**src/rtl/hazard_fwd_ctrl_pkg.sv**
```systemverilog
// Shared pipeline types for the hazard/forwarding scoreboard.
// Entry fields are sized for the widest supported register address.
package pipe_pkg;

    localparam int RA_MAX      = 8;
    localparam int SEL_RF      = 0;
    localparam int STAGES_DEF  = 3;
    localparam int ALU_RDY_DEF = 2;
    localparam int LD_RDY_DEF  = 3;

    typedef struct packed {
        logic              vld;
        logic [RA_MAX-1:0] rd;
        logic              wen;
        logic              ld;
        logic [RA_MAX-1:0] rs;
        logic [RA_MAX-1:0] rt;
    } sb_entry_t;

    // First stage index whose result can be forwarded.
    function automatic int rdy_stage(
        input logic ld,
        input int   alu_rdy,
        input int   ld_rdy
    );
        return ld ? ld_rdy : alu_rdy;
    endfunction

endpackage

```
**src/rtl/hazard_fwd_ctrl_if.sv**
```systemverilog
// Decode-side request and pipeline-control response of the hazard unit.
// master = controller/decode side, slave = hazard_fwd_ctrl.
interface hazard_fwd_ctrl_if #(
    parameter int RA_W  = 5,
    parameter int SEL_W = 2,
    parameter int CNT_W = 16
);

    logic            id_valid;
    logic [RA_W-1:0] id_rs;
    logic [RA_W-1:0] id_rt;
    logic            id_use_rs;
    logic            id_use_rt;
    logic [RA_W-1:0] id_rd;
    logic            id_reg_write;
    logic            id_mem_read;
    logic            flush;
    logic            hold;

    logic             pc_write;
    logic             ifid_write;
    logic             id_bubble;
    logic [SEL_W-1:0] fwd_a;
    logic [SEL_W-1:0] fwd_b;
    logic [CNT_W-1:0] stall_cnt;

    modport master (
        output id_valid, id_rs, id_rt, id_use_rs, id_use_rt,
        output id_rd, id_reg_write, id_mem_read, flush, hold,
        input  pc_write, ifid_write, id_bubble,
        input  fwd_a, fwd_b, stall_cnt
    );

    modport slave (
        input  id_valid, id_rs, id_rt, id_use_rs, id_use_rt,
        input  id_rd, id_reg_write, id_mem_read, flush, hold,
        output pc_write, ifid_write, id_bubble,
        output fwd_a, fwd_b, stall_cnt
    );

endinterface

```
**src/rtl/hazard_sb_stage.sv**
```systemverilog
// One scoreboard slot: loads d each unfrozen cycle, or an
// empty slot when bubble is set.
module hazard_sb_stage
    import pipe_pkg::*;
(
    input  logic      clk,
    input  logic      rst,
    input  logic      hold,
    input  logic      bubble,
    input  sb_entry_t d,
    output sb_entry_t q
);

    always_ff @(posedge clk) begin
        if (!rst) begin
            q <= '0;
        end else if (!hold) begin
            q <= bubble ? '0 : d;
        end
    end

endmodule

```
**src/rtl/hazard_fwd_ctrl.sv**
```systemverilog
// Load-use stall, flush/hold arbitration and EX forward selection
// driven from a shift-register scoreboard of in-flight instructions.
module hazard_fwd_ctrl
    import pipe_pkg::*;
#(
    parameter int RA_W    = 5,
    parameter int STAGES  = STAGES_DEF,
    parameter int ALU_RDY = ALU_RDY_DEF,
    parameter int LD_RDY  = LD_RDY_DEF,
    parameter int SEL_W   = $clog2(STAGES + 1),
    parameter int CNT_W   = 16
) (
    input logic              clk,
    input logic              rst,
    hazard_fwd_ctrl_if.slave hz
);

    sb_entry_t        sb [1:STAGES];
    sb_entry_t        id_ent;
    logic [STAGES:1]  live;
    logic             hazard;
    logic             stall;
    logic             load_new;
    logic [SEL_W-1:0] fwd_a;
    logic [SEL_W-1:0] fwd_b;
    logic [CNT_W-1:0] cnt;

    always_comb begin
        id_ent     = '0;
        id_ent.vld = 1'b1;
        id_ent.wen = hz.id_reg_write;
        id_ent.ld  = hz.id_mem_read;
        id_ent.rd  = RA_MAX'(hz.id_rd);
        id_ent.rs  = RA_MAX'(hz.id_rs);
        id_ent.rt  = RA_MAX'(hz.id_rt);
    end

    genvar k;
    generate
        for (k = 1; k <= STAGES; k++) begin : g_sb
            if (k == 1) begin : g_head
                hazard_sb_stage u_sb (
                    .clk    (clk),
                    .rst    (rst),
                    .hold   (hz.hold),
                    .bubble (!load_new),
                    .d      (id_ent),
                    .q      (sb[k])
                );
            end else begin : g_tail
                hazard_sb_stage u_sb (
                    .clk    (clk),
                    .rst    (rst),
                    .hold   (hz.hold),
                    .bubble (1'b0),
                    .d      (sb[k-1]),
                    .q      (sb[k])
                );
            end
        end
    endgenerate

    // r0 writers never produce a hazard or a forward.
    always_comb begin
        for (int i = 1; i <= STAGES; i++) begin
            live[i] = sb[i].vld & sb[i].wen
                    & (sb[i].rd[RA_W-1:0] != '0);
        end
    end

    always_comb begin
        hazard = 1'b0;
        for (int i = 1; i <= STAGES; i++) begin
            if (live[i] &&
                (i + 1 < rdy_stage(sb[i].ld, ALU_RDY, LD_RDY))) begin
                if (hz.id_use_rs && sb[i].rd == id_ent.rs)
                    hazard = 1'b1;
                if (hz.id_use_rt && sb[i].rd == id_ent.rt)
                    hazard = 1'b1;
            end
        end
    end

    assign stall    = hz.id_valid & ~hz.flush & ~hz.hold & hazard;
    assign load_new = hz.id_valid & ~hz.flush & ~stall;

    // Walk oldest to youngest so the youngest ready producer wins.
    always_comb begin
        fwd_a = SEL_W'(SEL_RF);
        fwd_b = SEL_W'(SEL_RF);
        for (int i = STAGES; i >= 1; i--) begin
            if (live[i] &&
                (i >= rdy_stage(sb[i].ld, ALU_RDY, LD_RDY))) begin
                if (sb[i].rd == sb[1].rs)
                    fwd_a = SEL_W'(i);
                if (sb[i].rd == sb[1].rt)
                    fwd_b = SEL_W'(i);
            end
        end
        if (!sb[1].vld) begin
            fwd_a = SEL_W'(SEL_RF);
            fwd_b = SEL_W'(SEL_RF);
        end
    end

    assign hz.fwd_a = fwd_a;
    assign hz.fwd_b = fwd_b;

    always_comb begin
        hz.pc_write   = 1'b1;
        hz.ifid_write = 1'b1;
        hz.id_bubble  = 1'b0;
        unique case (1'b1)
            hz.hold: begin
                hz.pc_write   = 1'b0;
                hz.ifid_write = 1'b0;
            end
            hz.flush & ~hz.hold: begin
                hz.id_bubble  = 1'b1;
            end
            stall: begin
                hz.pc_write   = 1'b0;
                hz.ifid_write = 1'b0;
                hz.id_bubble  = 1'b1;
            end
            default: ;
        endcase
    end

    always_ff @(posedge clk) begin
        if (!rst) begin
            cnt <= '0;
        end else if (stall && (cnt != '1)) begin
            cnt <= cnt + CNT_W'(1);
        end
    end

    assign hz.stall_cnt = cnt;

endmodule
```
**src/flat_wrapper.sv**
```systemverilog
// flat-port wrapper written by rule: the top's interface ports become plain ports
module hazard_fwd_ctrl_flat import pipe_pkg::*;
#(
    parameter int RA_W    = 5,
    parameter int STAGES  = STAGES_DEF,
    parameter int ALU_RDY = ALU_RDY_DEF,
    parameter int LD_RDY  = LD_RDY_DEF,
    parameter int SEL_W   = $clog2(STAGES + 1),
    parameter int CNT_W   = 16
)
  (clk, rst, hz_id_valid, hz_id_rs, hz_id_rt, hz_id_use_rs, hz_id_use_rt, hz_id_rd, hz_id_reg_write, hz_id_mem_read, hz_flush, hz_hold, hz_pc_write, hz_ifid_write, hz_id_bubble, hz_fwd_a, hz_fwd_b, hz_stall_cnt);
  hazard_fwd_ctrl_if #(.RA_W(RA_W), .SEL_W(SEL_W), .CNT_W(CNT_W)) hz_i ();
  input logic clk;
  input logic rst;
  input wire logic [$bits(hz_i.id_valid)-1:0] hz_id_valid;
  input wire logic [$bits(hz_i.id_rs)-1:0] hz_id_rs;
  input wire logic [$bits(hz_i.id_rt)-1:0] hz_id_rt;
  input wire logic [$bits(hz_i.id_use_rs)-1:0] hz_id_use_rs;
  input wire logic [$bits(hz_i.id_use_rt)-1:0] hz_id_use_rt;
  input wire logic [$bits(hz_i.id_rd)-1:0] hz_id_rd;
  input wire logic [$bits(hz_i.id_reg_write)-1:0] hz_id_reg_write;
  input wire logic [$bits(hz_i.id_mem_read)-1:0] hz_id_mem_read;
  input wire logic [$bits(hz_i.flush)-1:0] hz_flush;
  input wire logic [$bits(hz_i.hold)-1:0] hz_hold;
  output wire logic [$bits(hz_i.pc_write)-1:0] hz_pc_write;
  output wire logic [$bits(hz_i.ifid_write)-1:0] hz_ifid_write;
  output wire logic [$bits(hz_i.id_bubble)-1:0] hz_id_bubble;
  output wire logic [$bits(hz_i.fwd_a)-1:0] hz_fwd_a;
  output wire logic [$bits(hz_i.fwd_b)-1:0] hz_fwd_b;
  output wire logic [$bits(hz_i.stall_cnt)-1:0] hz_stall_cnt;
  assign hz_i.id_valid = hz_id_valid;
  assign hz_i.id_rs = hz_id_rs;
  assign hz_i.id_rt = hz_id_rt;
  assign hz_i.id_use_rs = hz_id_use_rs;
  assign hz_i.id_use_rt = hz_id_use_rt;
  assign hz_i.id_rd = hz_id_rd;
  assign hz_i.id_reg_write = hz_id_reg_write;
  assign hz_i.id_mem_read = hz_id_mem_read;
  assign hz_i.flush = hz_flush;
  assign hz_i.hold = hz_hold;
  assign hz_pc_write = hz_i.pc_write;
  assign hz_ifid_write = hz_i.ifid_write;
  assign hz_id_bubble = hz_i.id_bubble;
  assign hz_fwd_a = hz_i.fwd_a;
  assign hz_fwd_b = hz_i.fwd_b;
  assign hz_stall_cnt = hz_i.stall_cnt;
  hazard_fwd_ctrl #(.RA_W(RA_W), .STAGES(STAGES), .ALU_RDY(ALU_RDY), .LD_RDY(LD_RDY), .SEL_W(SEL_W), .CNT_W(CNT_W)) u_core (.clk(clk), .rst(rst), .hz(hz_i));
endmodule
```
**config.mk**
```make
export PLATFORM = asap7
export DESIGN_NAME = hazard_fwd_ctrl_flat
export DESIGN_NICKNAME = d
export VERILOG_FILES = /design/src/rtl/hazard_fwd_ctrl_pkg.sv /design/src/rtl/hazard_fwd_ctrl_if.sv /design/src/rtl/hazard_sb_stage.sv /design/src/rtl/hazard_fwd_ctrl.sv /design/src/flat_wrapper.sv
export SDC_FILE = /design/constraint.sdc
export NUM_CORES = 1
export LEC_CHECK = 0
export BUFFER_PORTS_ARGS = -buffer_cell BUFx2_ASAP7_75t_R
export CAP_MARGIN = 10
export CORE_MARGIN = 1.5
export CORE_UTILIZATION = 55
export CORNER = WC
export DETAILED_ROUTE_END_ITERATION = 6
export PLACE_DENSITY = 0.79
export RECOVER_POWER = 50
export SYNTH_ARGS = -nofsm -noshare
export SYNTH_HDL_FRONTEND = slang
export SYNTH_SLANG_ARGS = --single-unit
```
**constraint.sdc**
```tcl
# times in ps, capacitances in fF
create_clock -name clk -period 840 [get_ports clk]
set_clock_uncertainty 20 [all_clocks]
set_input_delay 84 -clock clk [delete_from_list [all_inputs] [get_ports clk]]
set_output_delay 84 -clock clk [all_outputs]
set_load 2 [all_outputs]
```
# Word level (Yosys, flattened, before mapping)
# Cells that the tools add are included.
dict set report totals {
  register_bits 65
  input_bits 24
  output_inout_bits 23
}
dict set report classes {
  addsub 1
  magnitude_cmp 6
  eq_ne 13
  muxes 29
  bitwise_logic 14
  reduce_logical 18
}
# cell n
set op_table {}
lappend op_table {{3-bit by 32-bit greater-or-equal comparator with 1-bit output (first input constant)} 2}
lappend op_table {{8-bit by 5-bit equality test with 1-bit output} 6}
lappend op_table {{8-bit equality test} 6}
lappend op_table {{2-bit by 32-bit greater-or-equal comparator with 1-bit output (first input constant)} 1}
lappend op_table {{4-bit by 32-bit less-than comparator with 1-bit output (first input constant)} 1}
lappend op_table {{2-bit two-way mux} 14}
lappend op_table {{27-bit two-way mux} 1}
lappend op_table {{16-bit by 1-bit adder with 16-bit output (second input constant)} 1}
lappend op_table {{16-bit != test (second input constant)} 1}
lappend op_table {{5-bit nonzero test} 3}
lappend op_table {{1-bit two-way mux} 14}
lappend op_table {{1-bit logical AND} 13}
lappend op_table {{1-bit AND} 11}
lappend op_table {{2-bit less-than comparator (first input constant)} 2}
lappend op_table {{2-bit OR reduction} 2}
lappend op_table {{1-bit inverter} 3}

# Longest topological paths before layout
# Gate-level depths: netlist of the first run.
dict set report depth {
  ltp_word 15
  ltp_mapped 9
  mapped_depth_nobuf 6
}

# Cells and area by module
# A second synthesis of the first run with hierarchy kept.
dict set report unflattened {
  cells_unflattened 634
  hier_area_um2 79.096
}
# mod instances cells_per_inst area_per_inst_um2 seq_area_each_um2
set by_module_without_submodules {}
lappend by_module_without_submodules {hazard_sb_stage 3 148 18.677 7.873}
lappend by_module_without_submodules {hazard_fwd_ctrl 1 190 23.066 4.666}

# Worst setup path after synthesis of the first run
# No wires, ideal clock.
dict set report synth_timing {
  path_kind {register to register}
  startpoint {register u_core.g_sb[1].g_head.u_sb.q[21] (netlist name)}
  endpoint {register u_core.g_sb[1].g_head.u_sb.q[0] (netlist name)}
  setup_ps 27.3
  t_arrival_ps 426.5
  required_ps 792.7
  slack_ps 366.1
  stages_incl_launch_ff 10
  n_path_buf 3
  synth_period_minus_slack_ps 473.9
  cell_sequence {DFFHQNx1 XOR2x2 AND2x2 AOI22x1 OR2x2 BUFx6f AND4x2 BUFx6f AO32x1 BUFx3}
}
dict set report synth_via {
  elab_chain_cells 15
}
# item line_no
set synth_rtl {}
lappend synth_rtl {{from (decl)} hazard_sb_stage.sv:11} ;# output sb_entry_t q
lappend synth_rtl {{from (signal assigned)} hazard_sb_stage.sv:18} ;# q <= bubble ? '0 : d;
lappend synth_rtl {{8-bit by 5-bit equality test with 1-bit output} hazard_fwd_ctrl.sv:76} ;# if (hz.id_use_rs && sb[i].rd == id_ent.rs)
lappend synth_rtl {{1-bit logical AND} hazard_fwd_ctrl.sv:76}
lappend synth_rtl {{1-bit two-way mux} hazard_fwd_ctrl.sv:76}
lappend synth_rtl {{1-bit two-way mux} hazard_fwd_ctrl.sv:78} ;# if (hz.id_use_rt && sb[i].rd == id_ent.rt)
lappend synth_rtl {{1-bit two-way mux (*)} hazard_fwd_ctrl.sv:74} ;# if (live[i] &&
lappend synth_rtl {{1-bit two-way mux} hazard_fwd_ctrl.sv:76}
lappend synth_rtl {{1-bit two-way mux} hazard_fwd_ctrl.sv:78}
lappend synth_rtl {{1-bit two-way mux (*)} hazard_fwd_ctrl.sv:74}
lappend synth_rtl {{1-bit two-way mux} hazard_fwd_ctrl.sv:76}
lappend synth_rtl {{1-bit two-way mux} hazard_fwd_ctrl.sv:78}
lappend synth_rtl {{1-bit two-way mux (*)} hazard_fwd_ctrl.sv:74}
lappend synth_rtl {{1-bit AND (*)} hazard_fwd_ctrl.sv:84} ;# assign stall = hz.id_valid & ~hz.flush & ~hz.hold & hazard;
lappend synth_rtl {{1-bit inverter (*)} hazard_fwd_ctrl.sv:85} ;# assign load_new = hz.id_valid & ~hz.flush & ~stall;
lappend synth_rtl {{1-bit AND (*)} hazard_fwd_ctrl.sv:85}
lappend synth_rtl {{27-bit two-way mux (*)} hazard_sb_stage.sv:18}
# Every way passes the cells marked *; elsewhere a longest branch is shown, timed or not.
# A chain may end at the register's enable or synchronous reset.

# Worst setup path after layout of the first run
dict set report layout_timing {
  startpoint {register u_core.g_sb[1].g_head.u_sb.q[22] (netlist name)}
  endpoint {output hz_pc_write}
}
dict set report layout_via {
  elab_chain_cells 14
}
# item line_no
set layout_rtl {}
lappend layout_rtl {{8-bit by 5-bit equality test with 1-bit output} hazard_fwd_ctrl.sv:76}
lappend layout_rtl {{1-bit logical AND} hazard_fwd_ctrl.sv:76}
lappend layout_rtl {{1-bit two-way mux} hazard_fwd_ctrl.sv:76}
lappend layout_rtl {{1-bit two-way mux} hazard_fwd_ctrl.sv:78}
lappend layout_rtl {{1-bit two-way mux (*)} hazard_fwd_ctrl.sv:74}
lappend layout_rtl {{1-bit two-way mux} hazard_fwd_ctrl.sv:76}
lappend layout_rtl {{1-bit two-way mux} hazard_fwd_ctrl.sv:78}
lappend layout_rtl {{1-bit two-way mux (*)} hazard_fwd_ctrl.sv:74}
lappend layout_rtl {{1-bit two-way mux} hazard_fwd_ctrl.sv:76}
lappend layout_rtl {{1-bit two-way mux} hazard_fwd_ctrl.sv:78}
lappend layout_rtl {{1-bit two-way mux (*)} hazard_fwd_ctrl.sv:74}
lappend layout_rtl {{1-bit AND (*)} hazard_fwd_ctrl.sv:84}
lappend layout_rtl {{2-bit OR reduction (no source line) (*)} n/a}
lappend layout_rtl {{1-bit two-way mux (*)} hazard_fwd_ctrl.sv:113} ;# unique case (1'b1)
lappend layout_rtl {{to (decl)} flat_wrapper.sv:25} ;# output wire logic [$bits(hz_i.pc_write)-1:0] hz_pc_write;
# Marks and branches as above.

==> results of run 1 <==
-- area by class of cell --
class / count / area share, %
Tap cell: 62 / 4.306
Clock buffer: 8 / 1.910
Inverter: 47 / 4.896
Timing Repair Buffer: 52 / 9.028
Multi-Input combinational cell: 168 / 45.83
Sequential cell: 49 / 34.03
-- metrics by stage --
step / total power [mW] / hold slack (ps) / util [%] / instances
2_1_floorplan: 0.07186 / 64.37 / - / 320
3_3_place_gp: 0.07264 / 67.87 / 57.45 / 372
3_5_place_dp: 0.07280 / 68.28 / 57.45 / 372
4_1_cts: 0.09939 / 3.041 / 58.58 / 380
5_1_grt: 0.1024 / 0.2049 / 59.17 / 386
6_report: 0.09931 / 6.954 / 59.17 / 386
-- registers in the layout, summed over array words and instances (netlist names) --
| signal | count |
|---|---|
| u_core.g_sb.g_tail.u_sb.q | 15 |
| u_core.g_sb.g_head.u_sb.q | 18 |
| u_core.hz.stall_cnt | 16 |
-- worst reg2reg max path: stages (launching register included) --
cell and delay [ps]:
DFFHQNx1 115, OR3x1 80, NOR3x1 52, AO21x1 48, NOR2x1 81, AND5x1 81, AO21x2 27
-- routing by layer --
layer | track usage, % | vias to the layer above | share of wire, %
M6 | 0 | 0 | 0
M4 | 2.407 | 34 | 8.1
M2 | 13.78 | 1363 | 41
M3 | 11.73 | 114 | 46
M1 | - | 1053 | -
M5 | 1.871 | 0 | 4.4
M7 | 0 | - | 0
-- worst max path at each step --
| stage | from | to |
|---|---|---|
| global placement | hz_hold | u_core.hz.stall_cnt[13]$_SDFFE_PN0P_ |
| floorplan | u_core.g_sb[1].g_head.u_sb.q[21]$_SDFFE_PN0N_ | u_core.g_sb[1].g_head.u_sb.q[0]$_SDFFE_PN0N_ |
| CTS | u_core.g_sb[1].g_head.u_sb.q[22]$_SDFFE_PN0N_ | hz_pc_write |
| detailed placement | hz_hold | u_core.hz.stall_cnt[13]$_SDFFE_PN0P_ |
| global route | u_core.g_sb[1].g_head.u_sb.q[22]$_SDFFE_PN0N_ | hz_ifid_write |
| finish | u_core.g_sb[1].g_head.u_sb.q[22]$_SDFFE_PN0N_ | hz_pc_write |
-- cells by family after synthesis --
group / synth area share, %
compound gates: 18.96
xor+xnor: 12.41
buf+inv: 16.27
flops: 35.66
simple gates: 16.70
-- where the power goes --
part           internal (mW)  switching (mW)  leakage [nW]
Clock                 0.0121          0.0164          12.7
Sequential            0.0557         0.00182           128
Combinational        0.00776         0.00510           368
Total                 0.0755          0.0233           508
-- cell usage in the layout (no fill, tap or decap), types with 5 or more instances in the layout --
master / n
AND2x2: 8
AND3x1: 8
AND4x1: 6
AND5x1: 5
AO21x1: 6
AO32x1: 17
BUFx2: 57
DFFHQNx1: 49
INVx1: 47
NAND2x1: 17
NOR2x1: 6
OA211x2: 23
OA21x2: 8
OAI21x1: 5
OR3x1: 8
OR4x1: 7
XNOR2x2: 11
XOR2x2: 20
-- what timing repair did --
| action | in CTS | in global routing |
|---|---|---|
| hold buffers | 0 | 6 |
| resized for setup | 0 | 0 |
| hold endpoints to repair | 0 | 6 |
==> impl_metrics.csv, run 1 <==
group,metric,value,unit
grt,grt_overflow_total,0,
cells_and_area,area_growth,4.803,%
placed_design,portBuffers,46,
sta,period_minus_slack,565.5,ps
clock_tree,cts_sinks,49,
worst_hold_path,whs_endpoint,"u_core.g_sb[1].g_head.u_sb.q[17]$_SDFFE_PN0N_",
critical_path,reg2reg_slack,316,ps
floorplan,start_util,56.46,%
cells_and_area,multi_input_area,19.25,um^2
yosys,synth_nets,344,
sta,finalSetupViolations,0,
placed_design,place_area,40.77,um^2
cells_and_area,n_antenna_cell,0,
clock_tree,clk_path_buf_depth,2,
yosys,synth_area_leaders,"DFFHQNx1 (36%), XOR2x2 (8.0%), BUFx2 (7.6%)",
floorplan,core,70.96,um^2
sta,rsz0062_at_grt,"false",
grt,first_global_vias,2387,
cells_and_area,fillCellCount,393,
yosys,syn_avg_cell_area,0.1252,um^2
critical_path,path_max_fanout,7,
sta,slew-limit-headroom,32.17,%
routing,antenna_left,0,
routing,drtIter0Drc,71,
yosys,syn_inst,320,
worst_hold_path,hp-class,"in -> reg",
placed_design,hpwl,519.1,um
critical_path,start_kind,"register",
yosys,yosysTopAreaCell,"DFFHQNx1",
sta,hold_viol,0,
clock_tree,clock_latency,83,ps
placed_design,place_congestion,0.5257,
floorplan,dieArea,133.1,um^2
yosys,yosys_warnings,1,
clock_tree,clockRootBuffer,"BUFx2",
cells_and_area,fin_area,41.99,um^2
grt,grtUsageTotal,6.109,%
sta,worst_pin_slew,217.1,ps
routing,vias_per_cell,6.642,
yosys,synth_top_area_share,35.66,%
clock_tree,cts_buffers,5,
yosys,synth_common_cells,"DFFHQNx1 (49), INVx1 (47), BUFx2 (42)",
routing,post-route-drc-count,0,
pwr,power_density,2365,nW/um^2
critical_path,crit_buf_inv,1,
routing,routed_wl,663,um
grt,grt_pass1_wl,1.093,mm
yosys,async_flop_share,0,%
critical_path,crit_slowest_cell,"DFFHQNx1",
sta,setup_tns,0,ps
worst_hold_path,holdPathStages,2,
critical_path,crit_cells,6,
sta,fin_ws,274.5,ps
critical_path,crit_path_end_kind,"primary output",
yosys,synth_seq_area_share,35.66,%
critical_path,path_cells,"XOR2x2, AND4x1, AOI22x1, OR2x2, AND2x2, BUFx2",
grt,grt_max_degree,50,
cells_and_area,final_nets,347,
placed_design,preCtsSetupSlack,243.6,ps
outcome,status,"complete, no violations",
yosys,synth-seq-cells,49,
critical_path,cp_top_family,"simple AND/OR/NAND/NOR gates",
clock_tree,cts_max_level,2,
run,max_cap_violations,0,
floorplan,ioPinCount,47,
cells_and_area,drive_above_1_share,41.36,%
critical_path,cp.arrival,462,ps
critical_path,cpPeakStageDelay,112,ps
yosys,synth.most_common_cell,"DFFHQNx1",
sta,max_freq,1768,MHz
worst_hold_path,hp-start,"hz_id_reg_write",
routing,route.m4.wl,54,um
floorplan,fp.dieW,11.54,um
yosys,ys.flop_type,"DFFHQNx1",
critical_path,r2r-end,"u_core.hz.stall_cnt[13]$_SDFFE_PN0P_",
sta,period_share,67.32,%
pwr,irDropWorstVdd,0.7127,mV
critical_path,reg2regPathDepth,6,
routing,drt-m2-wl,271,um
sta,drv_slew,0,
pwr,p_leak,507.9,nW
yosys,netlist_area,40.07,um^2
floorplan,chipHeight,11.54,um
routing,drtPass1Iterations,3,
clock_tree,cts_tree,"built",
routing,vias,2564,
floorplan,rows,31,
clock_tree,postCtsSetupBuffers,0,
critical_path,required,736,ps
yosys,yosysUniqueCellTypes,28,
critical_path,reg2reg_from,"u_core.hz.stall_cnt[0]$_SDFFE_PN0P_",
clock_tree,cts.clk_slew.worst_paths,65,ps
cells_and_area,seq_area,14.29,um^2
critical_path,crit_type,"reg -> out",
routing,wl_m3,307,um
routing,avgRoutedWirePerCell,1.718,um
Note: power is estimated with default switching activity, not from simulation.
==> inputs of run 2 (changes only) <==
--- a/config.mk
+++ b/config.mk
@@ -8,10 +8,10 @@
 export BUFFER_PORTS_ARGS = -buffer_cell BUFx2_ASAP7_75t_R
 export CAP_MARGIN = 10
 export CORE_MARGIN = 1.5
-export CORE_UTILIZATION = 55
+export CORE_UTILIZATION = 52
 export CORNER = WC
 export DETAILED_ROUTE_END_ITERATION = 6
-export PLACE_DENSITY = 0.79
+export PLACE_DENSITY = 0.78
 export RECOVER_POWER = 50
 export SYNTH_ARGS = -nofsm -noshare
 export SYNTH_HDL_FRONTEND = slang
==> constraint.sdc (replaced) <==
# times in ps, capacitances in fF
create_clock -name clk -period 470 [get_ports clk]
set_clock_uncertainty 20 [all_clocks]
set_input_delay 47 -clock clk [delete_from_list [all_inputs] [get_ports clk]]
set_output_delay 47 -clock clk [all_outputs]
set_load 2 [all_outputs]
==> run 2 against run 1 <==
Register-to-register slack got worse by 310 ps. First-iteration DRC count is 38% higher. Largest power group unchanged. Worst setup slack got worse by 320 ps. Die area rose by 4.2%. The run now ends with negative setup slack unresolved. Count of clock-buffer cells in the layout unchanged. Final cell count grew 16%. Sequential share of layout area decreased by 3.7 points. Sequential power up 79%. Via count increased by 13%. Total power rose by 87%. Largest cell class unchanged. Combinational power rose by 120%.
==> impl_metrics.csv, run 2 (synthesis gave the netlist of run 1 again) <==
group,metric,value,unit
sta,period_share,109.9,%
cells_and_area,layout_commonest_cell,"BUFx2",
floorplan,core,75.58,um^2
clock_tree,clk_path_buf_depth,2,
sta,fin_ws,-46.42,ps
sta,period_minus_slack,516.4,ps
cells_and_area,fillCellCount,381,
sta,worst_pin_slew,203.2,ps
floorplan,chipHeight,11.78,um
floorplan,fp.dieW,11.78,um
placed_design,place_congestion,0.5619,
critical_path,cp.arrival,449,ps
routing,routed_wl,751,um
cells_and_area,area_growth,17.65,%
clock_tree,cts_sinks,49,
outcome,status,"finished, violations left",
cells_and_area,final_nets,407,
clock_tree,cts_max_level,2,
cells_and_area,fin_area,47.14,um^2
critical_path,crit_type,"reg -> out",
routing,drt-m2-wl,287,um
clock_tree,clockRootBuffer,"BUFx2",
cells_and_area,mostFrequentLayoutCells,"BUFx2 (108), DFFHQNx1 (49), INVx1 (47)",
clock_tree,cts_buffers,5,
run,max_cap_violations,0,
routing,post-route-drc-count,0,
cells_and_area,multi_input_area,19.42,um^2
cells_and_area,largest_reg_flops,18,
placed_design,place_area,41.77,um^2
floorplan,start_util,53.01,%
pwr,p_leak,612.4,nW
cells_and_area,n_antenna_cell,0,
grt,first_global_vias,2717,
floorplan,dieArea,138.7,um^2
placed_design,hpwl,555.1,um
grt,grt_max_degree,35,
cells_and_area,drive_above_1_share,51.30,%
cells_and_area,final_util,62.37,%
clock_tree,cts.clk_slew.worst_paths,65,ps
routing,drtPass1Iterations,6,
critical_path,required,403,ps
pwr,power_density,3935,nW/um^2
sta,drv_slew,0,
clock_tree,cts_tree,"built",
pwr,irDropWorstVdd,1.240,mV
sta,slew-limit-headroom,36.51,%
routing,avgRoutedWirePerCell,1.676,um
grt,grt_pass1_wl,1.188,mm
critical_path,crit_path_end_kind,"primary output",
cells_and_area,seq_area,14.29,um^2
sta,max_freq,1936,MHz
sta,finalSetupViolations,7,
floorplan,ioPinCount,47,
placed_design,portBuffers,46,
routing,wl_m3,373,um
routing,antenna_left,0,
routing,vias_per_cell,6.475,
routing,route.m4.wl,56,um
worst_hold_path,hp-class,"in -> reg",
grt,grt_overflow_total,0,
routing,drtIter0Drc,98,
clock_tree,clock_latency,84,ps
sta,hold_viol,0,
grt,grtUsageTotal,6.504,%
outcome,violations,"negative setup slack",
floorplan,rows,32,
critical_path,path_max_fanout,4,
cells_and_area,top_register,"u_core.g_sb.g_head.u_sb.q",
routing,vias,2901,
sta,rsz0062_at_grt,"true",
critical_path,start_kind,"register",
==> run 2: stage by stage <==
step,setup slack [ps],setup TNS [ps],power (mW),std cells,hold slack [ps]
final,-46.42,-162.0,0.1855,448,4.516
after global routing,-68.27,-298.3,0.1902,448,1.184
after CTS,-46.87,-183.8,0.1846,437,2.875
after detailed placement,14.74,0,0.1299,386,69.37
after global placement,23.99,0,0.1296,386,68.94
after floorplan,-1.023,-9.206,0.1280,320,64.37
==> run 2: per-layer routing <==
metal / up-vias / share of wire [%] / track usage, %
M7: - / 0 / 0
M3: 158 / 50 / 13.82
M1: 1173 / - / -
M6: 0 / 0 / 0
M4: 35 / 7.5 / 2.008
M5: 0 / 4.3 / 2.068
M2: 1535 / 38 / 13.60
==> run 2: final timing paths <==
check	depth (start not counted)	end	slack (ps)	startpoint
max	7	hz_id_bubble	-46	u_core.g_sb[1].g_head.u_sb.q[19]$_SDFFE_PN0N_
min	2	u_core.hz.stall_cnt[10]$_SDFFE_PN0P_	5	rst
max reg2reg	8	u_core.hz.stall_cnt[15]$_SDFFE_PN0P_	11	u_core.g_sb[1].g_head.u_sb.q[19]$_SDFFE_PN0N_
min reg2reg	1	u_core.hz.stall_cnt[15]$_SDFFE_PN0P_	73	u_core.hz.stall_cnt[15]$_SDFFE_PN0P_
==> run 2: report_power, final <==
group          internal [mW]  switching (mW)  leakage, nW
logic                 0.0177          0.0109          471
clock network         0.0242          0.0297         14.1
registers             0.0995         0.00286          128
total                  0.141          0.0435          612
==> run 2: repair_timing <==
| action | CTS | global route |
|---|---|---|
| endpoints found under the setup margin | 7 | 14 |
| gates cloned | 0 | 1 |
| pin swaps | 16 | 9 |
| hold buffers | 34 | 0 |
| endpoints found under the hold margin | 17 | 0 |
| setup buffers | 9 | 10 |
| resized for setup | 15 | 3 |
==> run 2: critical path, stage by stage (launching register included) <==
cell	delay (ps)
DFFHQNx1	110
XOR2x2	59
AND4x1	49
AOI22x1	21
OR2x2	45
BUFx6f	29
OAI21x1	11
BUFx3	40
==> run 2: layout make-up <==
cell class	instances	share of cell area (%)
flip-flops and latches	49	30.31
well taps	64	3.959
multi-input cells	168	41.20
repair buffers	112	18.37
inverters	47	4.361
clock buffers	8	1.794
==> inputs of run 3 (changes only) <==
--- a/config.mk
+++ b/config.mk
@@ -16,3 +16,4 @@
 export SYNTH_ARGS = -nofsm -noshare
 export SYNTH_HDL_FRONTEND = slang
 export SYNTH_SLANG_ARGS = --single-unit
+export TNS_END_PERCENT = 50
==> run 3 against run 2 <==
First-iteration DRC count is 8.2% higher. Final cell count fell by 2.5%. Global-route usage shrank 0.056 points. Combinational power is 4% lower. Final area shrank 1.9%. Sequential share of layout area grew 0.60 points. The flow still finishes with violations (negative setup slack). Critical path depth did not move. Worst setup slack got worse by 1.2 ps. Highest routed layer unchanged. Largest power group unchanged.
==> impl_metrics.csv, run 3 (synthesis gave the netlist of run 1 again) <==
group,metric,value,unit
pwr,p_int,0.1406,mW
critical_path,crit_path_end_kind,"primary output",
grt,grt_max_degree,35,
pwr,power_density,3994,nW/um^2
critical_path,reg2reg_from,"u_core.g_sb[1].g_head.u_sb.q[20]$_SDFFE_PN0N_",
critical_path,crit_type,"reg -> out",
grt,grt_overflow_total,0,
cells_and_area,final_util,61.15,%
placed_design,dp.cells,386,
cells_and_area,top_register,"u_core.g_sb.g_head.u_sb.q",
routing,drt-m2-wl,279,um
clock_tree,clock_latency,85,ps
clock_tree,cts_sinks,49,
grt,first_global_vias,2700,
pwr,finalPower,0.1846,mW
critical_path,cp_top_family,"flip-flops",
critical_path,crit_buf_inv,2,
floorplan,dieArea,138.7,um^2
pwr,seqPwrFrac,55.7,%
critical_path,cpPeakStageDelay,112,ps
pwr,p_clk_share,29.3,%
routing,avgRoutedWirePerCell,1.673,um
routing,route.m4.wl,51,um
critical_path,crit_slowest_cell,"DFFHQNx1",
cells_and_area,area_growth,15.36,%
floorplan,chipHeight,11.78,um
sta,hold_viol,0,
floorplan,rows,32,
critical_path,path_cells,"XOR2x2, AND4x1, AOI22x1, OR2x2, BUFx6f, OAI21x1, BUFx3",
sta,setup_tns,-183.7,ps
critical_path,reg2regPathDepth,8,
placed_design,place_area,41.77,um^2
sta,finalSetupViolations,7,
pwr,switching_power,0.04335,mW
cells_and_area,largest_reg_flops,18,
routing,wl_m3,367,um
routing,antenna_left,0,
worst_hold_path,hp-class,"in -> reg",
floorplan,fp.dieW,11.78,um
cells_and_area,drive_above_1_share,49.60,%
critical_path,reg2reg_slack,10,ps
sta,worst_pin_slew,205.4,ps
sta,period_share,110.1,%
outcome,violations,"negative setup slack",
sta,drv_slew,0,
pwr,p_leak,593.9,nW
cells_and_area,final_cell_count_no_fill,437,
clock_tree,cts_tree,"built",
critical_path,crit_cells,7,
pwr,pwr-share-comb,15.0,%
routing,routed_wl,731,um
placed_design,place_congestion,0.5619,
sta,period_minus_slack,517.6,ps
routing,drtPass1Iterations,4,
critical_path,worstSetupEndpoint,"hz_id_bubble",
floorplan,core,75.58,um^2
routing,drtIter0Drc,106,
critical_path,crit_start,"u_core.g_sb[1].g_head.u_sb.q[20]$_SDFFE_PN0N_",
cells_and_area,mostFrequentLayoutCells,"BUFx2 (98), DFFHQNx1 (49), INVx1 (47)",
run,max_cap_violations,0,
sta,whs,3.994,ps
critical_path,cp.arrival,451,ps
critical_path,start_kind,"register",
routing,post-route-drc-count,0,
routing,vias,2832,
floorplan,ioPinCount,47,
clock_tree,cts_buffers,5,
clock_tree,cts.clk_slew.worst_paths,65,ps
cells_and_area,layout_commonest_cell,"BUFx2",
clock_tree,cts_max_level,2,
routing,vias_per_cell,6.481,
placed_design,hpwl,555.1,um
cells_and_area,n_antenna_cell,0,
sta,slew-limit-headroom,35.81,%
cells_and_area,final_nets,396,
pwr,netSwitchingFraction,23.49,%
placed_design,portBuffers,46,
sta,fin_ws,-47.64,ps
critical_path,r2r-end,"u_core.hz.stall_cnt[15]$_SDFFE_PN0P_",
floorplan,start_util,53.01,%
sta,max_freq,1932,MHz
critical_path,required,403,ps
pwr,irDropWorstVdd,1.243,mV
outcome,status,"finished, violations left",
grt,grtUsageTotal,6.448,%
critical_path,path_max_fanout,4,
sta,rsz0062_at_grt,"true",
grt,grt_pass1_wl,1.177,mm
placed_design,preCtsSetupSlack,14.74,ps
cells_and_area,fin_area,46.22,um^2
clock_tree,clk_path_buf_depth,2,
clock_tree,clockRootBuffer,"BUFx2",
-- run 3: power by group through the flow --
stage / Sequential (mW) / Combinational [mW] / Clock [mW]
final: 0.103 / 0.0278 / 0.0541
after global routing: 0.103 / 0.0290 / 0.0571
after CTS: 0.103 / 0.0268 / 0.0541
after detailed placement: 0.107 / 0.0229 / 0
after global placement: 0.107 / 0.0227 / 0
after floorplan: 0.106 / 0.0215 / 0
-- run 3: routing by layer --
layer	part of all wire [%]	vias to the layer above	GRT usage, %
M1	-	1151	-
M2	38	1492	13.55
M3	50	154	13.62
M4	7.0	35	2.008
M5	4.5	0	2.068
M6	0	0	0
M7	0	-	0
-- run 3: worst min-delay path by stage --
| stage | startpoint | end | slack (ps) | cells after the start |
|---|---|---|---|---|
| 2_1_floorplan | u_core.hz.stall_cnt[15]$_SDFFE_PN0P_ | u_core.hz.stall_cnt[15]$_SDFFE_PN0P_ | 64 | 1 |
| 3_3_place_gp | u_core.hz.stall_cnt[15]$_SDFFE_PN0P_ | u_core.hz.stall_cnt[15]$_SDFFE_PN0P_ | 69 | 1 |
| 3_5_place_dp | u_core.hz.stall_cnt[15]$_SDFFE_PN0P_ | u_core.hz.stall_cnt[15]$_SDFFE_PN0P_ | 69 | 1 |
| 4_1_cts | rst | u_core.hz.stall_cnt[6]$_SDFFE_PN0P_ | 3 | 2 |
| 5_1_grt | rst | u_core.hz.stall_cnt[10]$_SDFFE_PN0P_ | 1 | 2 |
| 6_report | rst | u_core.hz.stall_cnt[10]$_SDFFE_PN0P_ | 4 | 2 |
-- run 3: final cells by class --
type	count	area, um^2
timing repair buffer	101	7.844
clock buffer	8	0.8456
sequential	49	14.29
multi-input combinational	168	19.32
inverter	47	2.056
tap	64	1.866
fill	380	29.36
-- run 3: timing repair --
item | in CTS | in global routing
endpoints found under the hold margin | 17 | 0
setup endpoints to repair | 7 | 14
pin swaps | 11 | 12
gates resized for setup | 7 | 8
hold buffers | 34 | 0
setup buffers | 2 | 7
